--- config.mk ---
export PLATFORM = asap7
export DESIGN_NAME = spm_seq_ctrl
export DESIGN_NICKNAME = d
export VERILOG_FILES = /design/src/rtl/spm_seq_ctrl.sv
export SDC_FILE = /design/constraint.sdc
export NUM_CORES = 1
export LEC_CHECK = 0
export ABC_AREA = 1
export BUFFER_PORTS_ARGS = -buffer_cell BUFx4_ASAP7_75t_R
export CORE_MARGIN = 1
export CORE_UTILIZATION = 35
export CORNER = TC
export CTS_CLUSTER_DIAMETER = 40
export DETAILED_ROUTE_END_ITERATION = 10
export GPL_TIMING_DRIVEN = 0
export PLACE_DENSITY = 0.65
export RECOVER_POWER = 100
export SLEW_MARGIN = 15
export SYNTH_ARGS = -nofsm -noshare
export SYNTH_HDL_FRONTEND = slang
export SYNTH_SLANG_ARGS = --single-unit
--- constraint.sdc ---
# times in ps, capacitances in fF
create_clock -name clk -period 300 [get_ports clk]
set_input_delay 15 -clock clk [delete_from_list [all_inputs] [get_ports clk]]
set_output_delay 15 -clock clk [all_outputs]
set_load 1 [all_outputs]
--- src/rtl/spm_seq_ctrl.sv ---
// -----------------------------------------------------------------------------
// spm_seq_ctrl
//
// Sequencing front/back end for a serial-parallel multiplier array of
// carry-save cells. An operand pair is accepted over a valid/ready handshake.
// The multiplier is presented in parallel on x. The multiplicand is serialised
// LSB first on y. The serial product stream p from the array is collected into
// a 2*WIDTH product, which is then offered on an output handshake.
//
// The controller performs no arithmetic. It only orders the bits and times
// their capture.
//
// Build option:
//   SPM_SEQ_CTRL_SIGNED_EN  When defined, y carries the multiplicand sign bit
//                           during the upper WIDTH shift cycles. The array then
//                           yields a two's-complement product. When undefined,
//                           y is zero-extended and the product is unsigned.
//
// Parameters:
//   WIDTH   operand width; the product is 2*WIDTH bits
//   P_LAT   cycles from the first y bit to the first valid p bit (>= 1)
//
// Ports:
//   clk        clock, rising edge
//   rst        synchronous active-high reset
//   in_valid   operand pair valid
//   in_ready   controller accepts operands (IDLE only)
//   a_in       multiplier, latched onto x at accept
//   b_in       multiplicand, serialised onto y
//   x          parallel multiplier to the array
//   y          serial multiplicand bit to the array
//   spm_rst    synchronous clear of the array sum/carry flops
//   p          serial product bit from the array
//   out_valid  product valid
//   out_ready  consumer accepts product
//   prod       collected 2*WIDTH product
// -----------------------------------------------------------------------------
module spm_seq_ctrl #(
  parameter int unsigned WIDTH = 32,
  parameter int unsigned P_LAT = 1
) (
  input  logic                 clk,
  input  logic                 rst,
  input  logic                 in_valid,
  output logic                 in_ready,
  input  logic [WIDTH-1:0]     a_in,
  input  logic [WIDTH-1:0]     b_in,
  output logic [WIDTH-1:0]     x,
  output logic                 y,
  output logic                 spm_rst,
  input  logic                 p,
  output logic                 out_valid,
  input  logic                 out_ready,
  output logic [2*WIDTH-1:0]   prod
);

  localparam int unsigned PW        = 2 * WIDTH;
  localparam int unsigned SHIFT_LEN = PW + P_LAT;
  // Sized to hold SHIFT_LEN itself, so the post-increment never wraps.
  localparam int unsigned CNT_W     = $clog2(SHIFT_LEN + 1);

  localparam logic [CNT_W-1:0] CNT_ONE  = CNT_W'(1);
  localparam logic [CNT_W-1:0] CNT_W_HI = CNT_W'(WIDTH);
  localparam logic [CNT_W-1:0] CNT_PW   = CNT_W'(PW);
  localparam logic [CNT_W-1:0] CNT_PLAT = CNT_W'(P_LAT);
  localparam logic [CNT_W-1:0] CNT_LAST = CNT_W'(SHIFT_LEN - 1);

  typedef enum logic [1:0] {
    StIdle,
    StClear,
    StShift,
    StDone
  } state_e;

  // State registers.
  state_e            r_state;
  logic [WIDTH-1:0]  r_x;
  logic [WIDTH-1:0]  r_bsr;
  logic [CNT_W-1:0]  r_cnt;
  logic [PW-1:0]     r_psr;
  logic [PW-1:0]     r_prod;

  // Next-state values.
  state_e            w_state_d;
  logic [WIDTH-1:0]  w_x_d;
  logic [WIDTH-1:0]  w_bsr_d;
  logic [CNT_W-1:0]  w_cnt_d;
  logic [PW-1:0]     w_psr_d;
  logic [PW-1:0]     w_prod_d;

  logic              w_y;
  logic              w_clear;
  logic              w_ext;

`ifdef SPM_SEQ_CTRL_SIGNED_EN
  // The multiplicand sign is kept apart from bsr because bsr has shifted it
  // out by the time the extension window starts.
  logic r_sign;
  logic w_sign_d;

  assign w_ext = r_sign;
`else
  assign w_ext = 1'b0;
`endif

  always_comb begin
    w_state_d = r_state;
    w_x_d     = r_x;
    w_bsr_d   = r_bsr;
    w_cnt_d   = r_cnt;
    w_psr_d   = r_psr;
    w_prod_d  = r_prod;
`ifdef SPM_SEQ_CTRL_SIGNED_EN
    w_sign_d  = r_sign;
`endif
    in_ready  = 1'b0;
    out_valid = 1'b0;
    w_y       = 1'b0;
    w_clear   = 1'b0;

    unique case (r_state)
      StIdle: begin
        in_ready = 1'b1;
        if (in_valid) begin
          w_x_d     = a_in;
          w_bsr_d   = b_in;
          w_cnt_d   = '0;
          w_psr_d   = '0;
`ifdef SPM_SEQ_CTRL_SIGNED_EN
          w_sign_d  = b_in[WIDTH-1];
`endif
          w_state_d = StClear;
        end
      end

      StClear: begin
        // One cycle that flushes the array before the first y bit.
        w_clear   = 1'b1;
        w_state_d = StShift;
      end

      StShift: begin
        if (r_cnt < CNT_W_HI) begin
          w_y = r_bsr[0];
        end else if (r_cnt < CNT_PW) begin
          w_y = w_ext;
        end
        w_bsr_d = r_bsr >> 1;

        // The first P_LAT cycles carry array pipeline fill, not product bits.
        if (r_cnt >= CNT_PLAT) begin
          w_psr_d = {p, r_psr[PW-1:1]};
        end
        w_cnt_d = r_cnt + CNT_ONE;

        // P_LAT >= 1 guarantees the last cycle is also a capture cycle.
        if (r_cnt == CNT_LAST) begin
          w_prod_d  = w_psr_d;
          w_state_d = StDone;
        end
      end

      StDone: begin
        out_valid = 1'b1;
        if (out_ready) begin
          w_state_d = StIdle;
        end
      end

      default: begin
        w_state_d = StIdle;
      end
    endcase
  end

  always_ff @(posedge clk) begin
    if (rst) begin
      r_state <= StIdle;
      r_x     <= '0;
      r_bsr   <= '0;
      r_cnt   <= '0;
      r_psr   <= '0;
      r_prod  <= '0;
`ifdef SPM_SEQ_CTRL_SIGNED_EN
      r_sign  <= 1'b0;
`endif
    end else begin
      r_state <= w_state_d;
      r_x     <= w_x_d;
      r_bsr   <= w_bsr_d;
      r_cnt   <= w_cnt_d;
      r_psr   <= w_psr_d;
      r_prod  <= w_prod_d;
`ifdef SPM_SEQ_CTRL_SIGNED_EN
      r_sign  <= w_sign_d;
`endif
    end
  end

  assign x       = r_x;
  assign y       = w_y;
  assign prod    = r_prod;
  // The array is cleared during reset as well as in CLEAR.
  assign spm_rst = rst | w_clear;

endmodule

==> metrics.log, run 1 <==
INFO  metric status = finished clean
INFO  metric worst-slew-pin-transition = 103 ps
INFO  metric report.final.slew_viol_count = 0
INFO  metric share_clk_of_total_power = 34.7%
INFO  metric core-area = 433 sq um
INFO  metric peakVddDrop = 0.00417 V
INFO  metric mostFrequentLayoutCell = BUFx2_ASAP7_75t_R
INFO  metric detail_route.iter0.violations = 122
INFO  metric power_frac_comb = 21.8%
INFO  metric min_period_over_period = 96.4%
INFO  metric design.die.area = 524 sq um
INFO  metric critical_path_buf_inv_count = 2
INFO  metric via_cell_ratio = 6.35
INFO  metric floorplan.rows = 77
INFO  metric crit_path_cell_trace = NAND2x1 -> NOR2x2 -> BUFx4f -> BUFx2 -> AOI21x1 -> OAI21x1 -> AOI21x1
INFO  metric highest_achievable_clock_rate = 3460 MHz
INFO  metric post_synth_instance_area = 153 sq um
INFO  metric cp-end-kind = flop
INFO  metric finish.cell_count_without_fillers = 1,810
INFO  metric clkSlewWorstSetupHoldPaths = 16 ps
INFO  metric worst_case_hold_slack = 5.83 ps
INFO  metric most-common-layout-cells = 297 x BUFx2_ASAP7_75t_R, 257 x AOI21x1_ASAP7_75t_R, 200 x DFFHQNx1_ASAP7_75t_R
INFO  metric synthesis.area_per_instance = 0.128 sq um
INFO  metric dp_hpwl = 2.25 mm
INFO  metric routed_wire_length_per_instance = 1.91 um
INFO  metric gp_congestion = 0.559
INFO  metric critical_path_arrival = 370 ps
INFO  metric final_period_minus_worst_setup_slack = 289 ps
INFO  metric timing.critical_path.mode_cell = AOI21x1_ASAP7_75t_R
INFO  metric crit_path_category = reg2reg
INFO  metric synth_cell_types = 29
INFO  metric syn-instance-count = 1,189
INFO  metric overall_die_height = 22.9 um
INFO  metric setup.worst_path.start_class = flop
INFO  metric boundaryPins = 169
INFO  metric vias_in_the_first_global_route = 11,500
INFO  metric timing.hold.worst.class = in2reg
INFO  metric fin_total_pwr = 2.01 mW
INFO  metric worstSkewPairLatency = 102 ps
INFO  metric place_inst = 1,511
INFO  metric cts-root-to-sink-buffers = 3
INFO  metric synth-seq-area-share = 38.4%
INFO  metric postSynthNetCount = 1,258
INFO  metric max-slew-margin-rel = 67.8%
INFO  metric synth_seq_cells = 201
INFO  metric cp_top_family = buffers and inverters
INFO  metric hold_violations = 0
INFO  metric fin_skew = 9.07 ps
INFO  metric peak_fanout_along_the_critical_path = 10
INFO  metric grt_first_pass_wirelength = 5.62 mm
INFO  metric finish.utilization = 46.1%
INFO  metric power.sequential.fraction = 43.5%
INFO  metric cp.required = 381 ps
INFO  metric ant_nets = 0
INFO  metric p_switching = 0.564 mW
INFO  metric clock_tree.htree_level_count = 1
INFO  metric floorplan.initialDensity = 35.2%
INFO  metric cts-root-buf = BUFx4_ASAP7_75t_R
INFO  metric final_routed_wirelength = 3.46 mm
INFO  metric setup_viol = 0
INFO  metric layout.nets = 1,707
INFO  metric place.port_buffers = 168
INFO  metric die_wd = 22.9 um
INFO  metric antenna-diode-count = 0
INFO  metric crit_slowest_cell = DFFHQNx1_ASAP7_75t_R
INFO  metric internal_power = 1.45 mW
INFO  metric cts_made_buffers = 27
INFO  metric ys.warnings.count = 1
INFO  metric drc = 0
INFO  metric switching_portion_of_total_power = 28.0%
INFO  metric power.density = 10,100 nW/um^2
INFO  metric detail_route.first_pass.iterations = 4
INFO  metric grt_start_max_net_pins = 14
INFO  metric grt_use_total = 8.03%
INFO  metric cts_sinks = 201
INFO  metric drv.max_cap_violation_count = 0
INFO  metric grt-ovfl-total = 0
INFO  metric setup_repair_after_global_routing_missed_its_margin = true
INFO  metric post_route_cells_drive_above_1_share = 40.7%
INFO  metric vias = 11,500
INFO  metric critPathMaxStageDelay = 65 ps
INFO  metric cts_tree = done
INFO  metric power.leakage = 192 nW
INFO  metric filler_cell_count = 2,076
INFO  metric area_growth_from_synthesis_to_layout = 31.0%
synth_stat cells, drive strengths merged:
library cell / n / area, sq um
AO21: 36 / 3.15
NOR2: 109 / 9.59
AOI211: 3 / 0.525
AOI21: 257 / 30.0
AND4: 1 / 0.102
BUF: 91 / 8.68
AND3: 2 / 0.175
OAI21: 129 / 15.0
NAND3: 2 / 0.452
AND2: 6 / 0.525
OA211: 33 / 3.85
DFFHQN: 201 / 58.6
AOI22: 1 / 0.146
OAI22: 1 / 0.146
OA21: 5 / 0.510
NAND2: 105 / 9.24
INV: 142 / 6.25
OR2: 65 / 5.69
power by group through the flow:
stage          Sequential, mW  Clock (mW)  Combinational, mW
4_1_cts                 0.874       0.711              0.433
3_3_place_gp            0.899           0              0.358
2_1_floorplan           0.898           0              0.262
6_report                0.875       0.697              0.438
5_1_grt                 0.875       0.739              0.460
3_5_place_dp            0.899           0              0.359
registers in the layout, indices dropped and copies added, names as in the netlist:
register,flops
r_cnt,7
x,32
prod,64
r_psr,64
r_bsr,32
r_state,2
kinds of logic (layout without fill, tap and decap cells):
kind of cell / Yosys count / count (layout) / share of synthesized area (%)
AO/OA/AOI/OAI: 465 / 465 / 34.9
AND/OR/NAND/NOR: 290 / 290 / 16.9
buffers and inverters: 233 / 700 / 9.78
flip-flops: 201 / 201 / 38.4
routing by layer:
layer / GRT usage (%) / wire (um) / vias up
M1: - / - / 4756
M2: 17.8 / 1360 / 6197
M3: 16.7 / 1710 / 432
M4: 2.82 / 285 / 112
M5: 1.63 / 97 / 0
M6: 0 / 0 / 0
M7: 0 / 0 / -
cell type report:
cell class,count,area [sq um],area share (%)
Buffer,90,9.01,4.51
Clock buffer,45,6.47,3.24
Clock inverter,2,0.190,0.0948
Inverter,142,6.25,3.13
Multi-Input combinational cell,755,79.1,39.6
Sequential cell,201,58.6,29.3
Tap cell,154,4.49,2.25
Timing Repair Buffer,421,35.8,17.9
path summary, 6_finish.rpt:
kind / from / depth (start not counted) / slack [ps] / to
worst min-delay path: a_in[14] / 6 / 6 / x[14]
worst max register to register: r_cnt[0] / 7 / 11 / prod[12]
worst min register to register: r_bsr[31] / 3 / 65 / r_bsr[31]
worst max-delay path: r_cnt[0] / 7 / 11 / prod[12]
worst register-to-register path, delay by kind of cell, from the launching register on:
kind / cells / stage delay, ps
DFF: 1 / 65
AOI/OAI and AO/OA: 3 / 61
buffers and inverters: 2 / 82
and+or+nand+nor: 2 / 61
repair_timing:
item | in CTS | in global routing
hold endpoints to repair | 74 | 4
pin swaps | 0 | 1
setup endpoints to repair | 1 | 115
gates resized for setup | 4 | 15
hold buffers | 240 | 3
setup buffers | 5 | 5
metrics by stage:
step,TNS (ps),setup WS (ps),area [sq um]
2_1_floorplan,0,40.6,153
3_3_place_gp,0,13.6,174
3_5_place_dp,0,12.9,174
4_1_cts,0,0.321,199
5_1_grt,-5.27,-5.27,200
6_report,0,10.8,200
No activity file was read; power rests on OpenSTA's default activity.
==> run 2, diff against run 1 <==
GPL_TIMING_DRIVEN = 1   (was 0)
==> metrics.log, run 2 (synthesis gave the netlist of run 1 again) <==
INFO  metric status = finished, violations left
INFO  metric failed_checks = max-slew violations, negative setup slack
INFO  metric min_period_over_period = 110%
INFO  metric cp-end-kind = flop
INFO  metric boundaryPins = 169
INFO  metric report.final.slew_viol_count = 86
INFO  metric place.port_buffers = 168
INFO  metric hold_violations = 0
INFO  metric vias_in_the_first_global_route = 11,200
INFO  metric overall_die_height = 22.9 um
INFO  metric worst-slew-pin-transition = 492 ps
INFO  metric final_routed_wirelength = 3.25 mm
INFO  metric globalRoutem2Util = 16.8%
INFO  metric crit_slowest_cell = DFFHQNx1_ASAP7_75t_R
INFO  metric drv.max_cap_violation_count = 0
INFO  metric critical_path_buf_inv_count = 6
INFO  metric via_cell_ratio = 6.47
INFO  metric peakVddDrop = 0.00338 V
INFO  metric drc = 0
INFO  metric timing.hold.worst.start = a_in[23]
INFO  metric cts_made_buffers = 26
INFO  metric detail_route.first_pass.iterations = 4
INFO  metric globalRoute.busiestLayer = M2
INFO  metric mostFrequentLayoutCell = AOI21x1_ASAP7_75t_R
INFO  metric critical_path_arrival = 426 ps
INFO  metric peak_fanout_along_the_critical_path = 66
INFO  metric setup.worst_path.start_class = flop
INFO  metric final_period_minus_worst_setup_slack = 331 ps
INFO  metric grt_use_total = 7.47%
INFO  metric grt-ovfl-total = 0
INFO  metric floorplan.initialDensity = 35.2%
INFO  metric cts-root-buf = BUFx4_ASAP7_75t_R
INFO  metric setup_repair_after_global_routing_missed_its_margin = true
INFO  metric finish.utilization = 45.1%
INFO  metric die_wd = 22.9 um
INFO  metric clock_tree.htree_level_count = 1
INFO  metric antenna-diode-count = 0
INFO  metric use_m4 = 2.84%
INFO  metric cts_sinks = 201
INFO  metric power.leakage = 185 nW
INFO  metric gp_congestion = 0.535
INFO  metric floorplan.rows = 77
INFO  metric detail_route.iter0.violations = 227
INFO  metric timing.hold.worst.class = in2reg
INFO  metric grt_first_pass_wirelength = 5.29 mm
INFO  metric worstReg2RegStart = r_state[0]
INFO  metric dp_hpwl = 1.88 mm
INFO  metric cts_tree = done
INFO  metric routed_wire_length_per_instance = 1.87 um
INFO  metric max-slew-margin-rel = -53.9%
INFO  metric crit_path_cell_trace = INVx2 -> NOR2x2 -> BUFx6f -> INVx3 -> BUFx24 -> NOR2x1 -> AOI21x1 -> BUFx2 -> AOI21x1 -> BUFx2
INFO  metric power.density = 10,100 nW/um^2
INFO  metric ant_nets = 0
INFO  metric timing.setup.tns = -326 ps
INFO  metric vias = 11,200
INFO  metric core-area = 433 sq um
INFO  metric layout.nets = 1,633
INFO  metric critPathMaxStageDelay = 58 ps
INFO  metric gr-usage-m3 = 15.1%
INFO  metric cp.required = 395 ps
INFO  metric grt_start_max_net_pins = 123
INFO  metric worstSkewPairLatency = 100 ps
INFO  metric fin_skew = 6.68 ps
INFO  metric cts-root-to-sink-buffers = 3
INFO  metric area_growth_from_synthesis_to_layout = 27.9%
INFO  metric setup_ws = -31.1 ps
INFO  metric filler_cell_count = 2,083
INFO  metric cp_top_family = buffers and inverters
INFO  metric setup_viol = 17
INFO  metric timing.critical_path.from = r_state[0]
INFO  metric design.die.area = 524 sq um
INFO  metric clkSlewWorstSetupHoldPaths = 16 ps
INFO  metric post_route_cells_drive_above_1_share = 38.9%
INFO  metric most-common-layout-cells = 257 x AOI21x1_ASAP7_75t_R, 246 x BUFx2_ASAP7_75t_R, 201 x DFFHQNx1_ASAP7_75t_R
INFO  metric highest_achievable_clock_rate = 3020 MHz
INFO  metric crit_path_category = reg2reg
run 2: changes by cell type in the layout (fill, tap and decap cells not counted), moves of 2 or more:
cell                 previous run  this run
BUFx4f_ASAP7_75t_R             15        11
BUFx10_ASAP7_75t_R              2         4
BUFx2_ASAP7_75t_R             297       246
BUFx24_ASAP7_75t_R              0         2
NOR2x1_ASAP7_75t_R            108        91
BUFx16f_ASAP7_75t_R             0         2
BUFx12f_ASAP7_75t_R             7         0
NOR2x2_ASAP7_75t_R              1        18
BUFx6f_ASAP7_75t_R              6         8
BUFx3_ASAP7_75t_R              32        18
BUFx4_ASAP7_75t_R             171       169
run 2: metrics by stage:
step                instances  setup slack, ps  hold WS (ps)  area [sq um]  total power, mW
finish                   1736            -31.1          8.40           195             1.98
global route             1736            -36.6        0.0393           195             2.04
CTS                      1717             1.63      0.000930           193             1.97
detailed placement       1444             11.5          42.5           169             1.23
global placement         1444             13.0          41.9           169             1.23
floorplan                1189             40.6          18.0           153             1.16
run 2: final cells by class:
cell class                 count  area [sq um]  area share, %
multi-input combinational    755          80.1           41.0
sequential                   201          58.6           30.0
timing repair buffer         438          39.4           20.2
clock buffer                  46          6.33           3.24
inverter                     142          6.27           3.21
tap                          154          4.49           2.30
run 2: layer usage:
metal / share of wire (%) / wire length (um)
M2: 39 / 1280
M3: 48 / 1570
M4: 9.3 / 301
M5: 3.0 / 96
M6: 0 / 0
M7: 0 / 0
run 2: where the power goes:
part / leakage (nW) / total [mW] / internal, mW / switching [mW]
sequential: 44.5 / 0.879 / 0.855 / 0.0240
combinational: 132 / 0.433 / 0.196 / 0.237
clock: 8.07 / 0.669 / 0.376 / 0.293
total: 185 / 1.98 / 1.43 / 0.554
run 2: worst register-to-register path: stages, from the launching register on:
cell and delay (ps):
DFFHQNx1_ASAP7_75t_R 58, INVx2_ASAP7_75t_R 18, NOR2x2_ASAP7_75t_R 18, BUFx6f_ASAP7_75t_R 24
INVx3_ASAP7_75t_R 10, BUFx24_ASAP7_75t_R 28, NOR2x1_ASAP7_75t_R 95, AOI21x1_ASAP7_75t_R 18
BUFx2_ASAP7_75t_R 26, AOI21x1_ASAP7_75t_R 9, BUFx2_ASAP7_75t_R 23
run 2: what timing repair did:
item | 4_1_cts | 5_1_grt
hold endpoints to repair | 112 | 15
pin swaps | 0 | 0
setup endpoints to repair | 1 | 34
gates cloned | 2 | 0
hold buffers | 221 | 15
setup buffers | 4 | 4
gates resized for setup | 5 | 22
run 2: worst paths after layout:
path | to | depth (start not counted) | slack (ps)
max reg2reg | r_bsr[18] | 10 | -31
max | r_bsr[18] | 10 | -31
min | x[23] | 6 | 8
min reg2reg | r_bsr[23] | 2 | 69
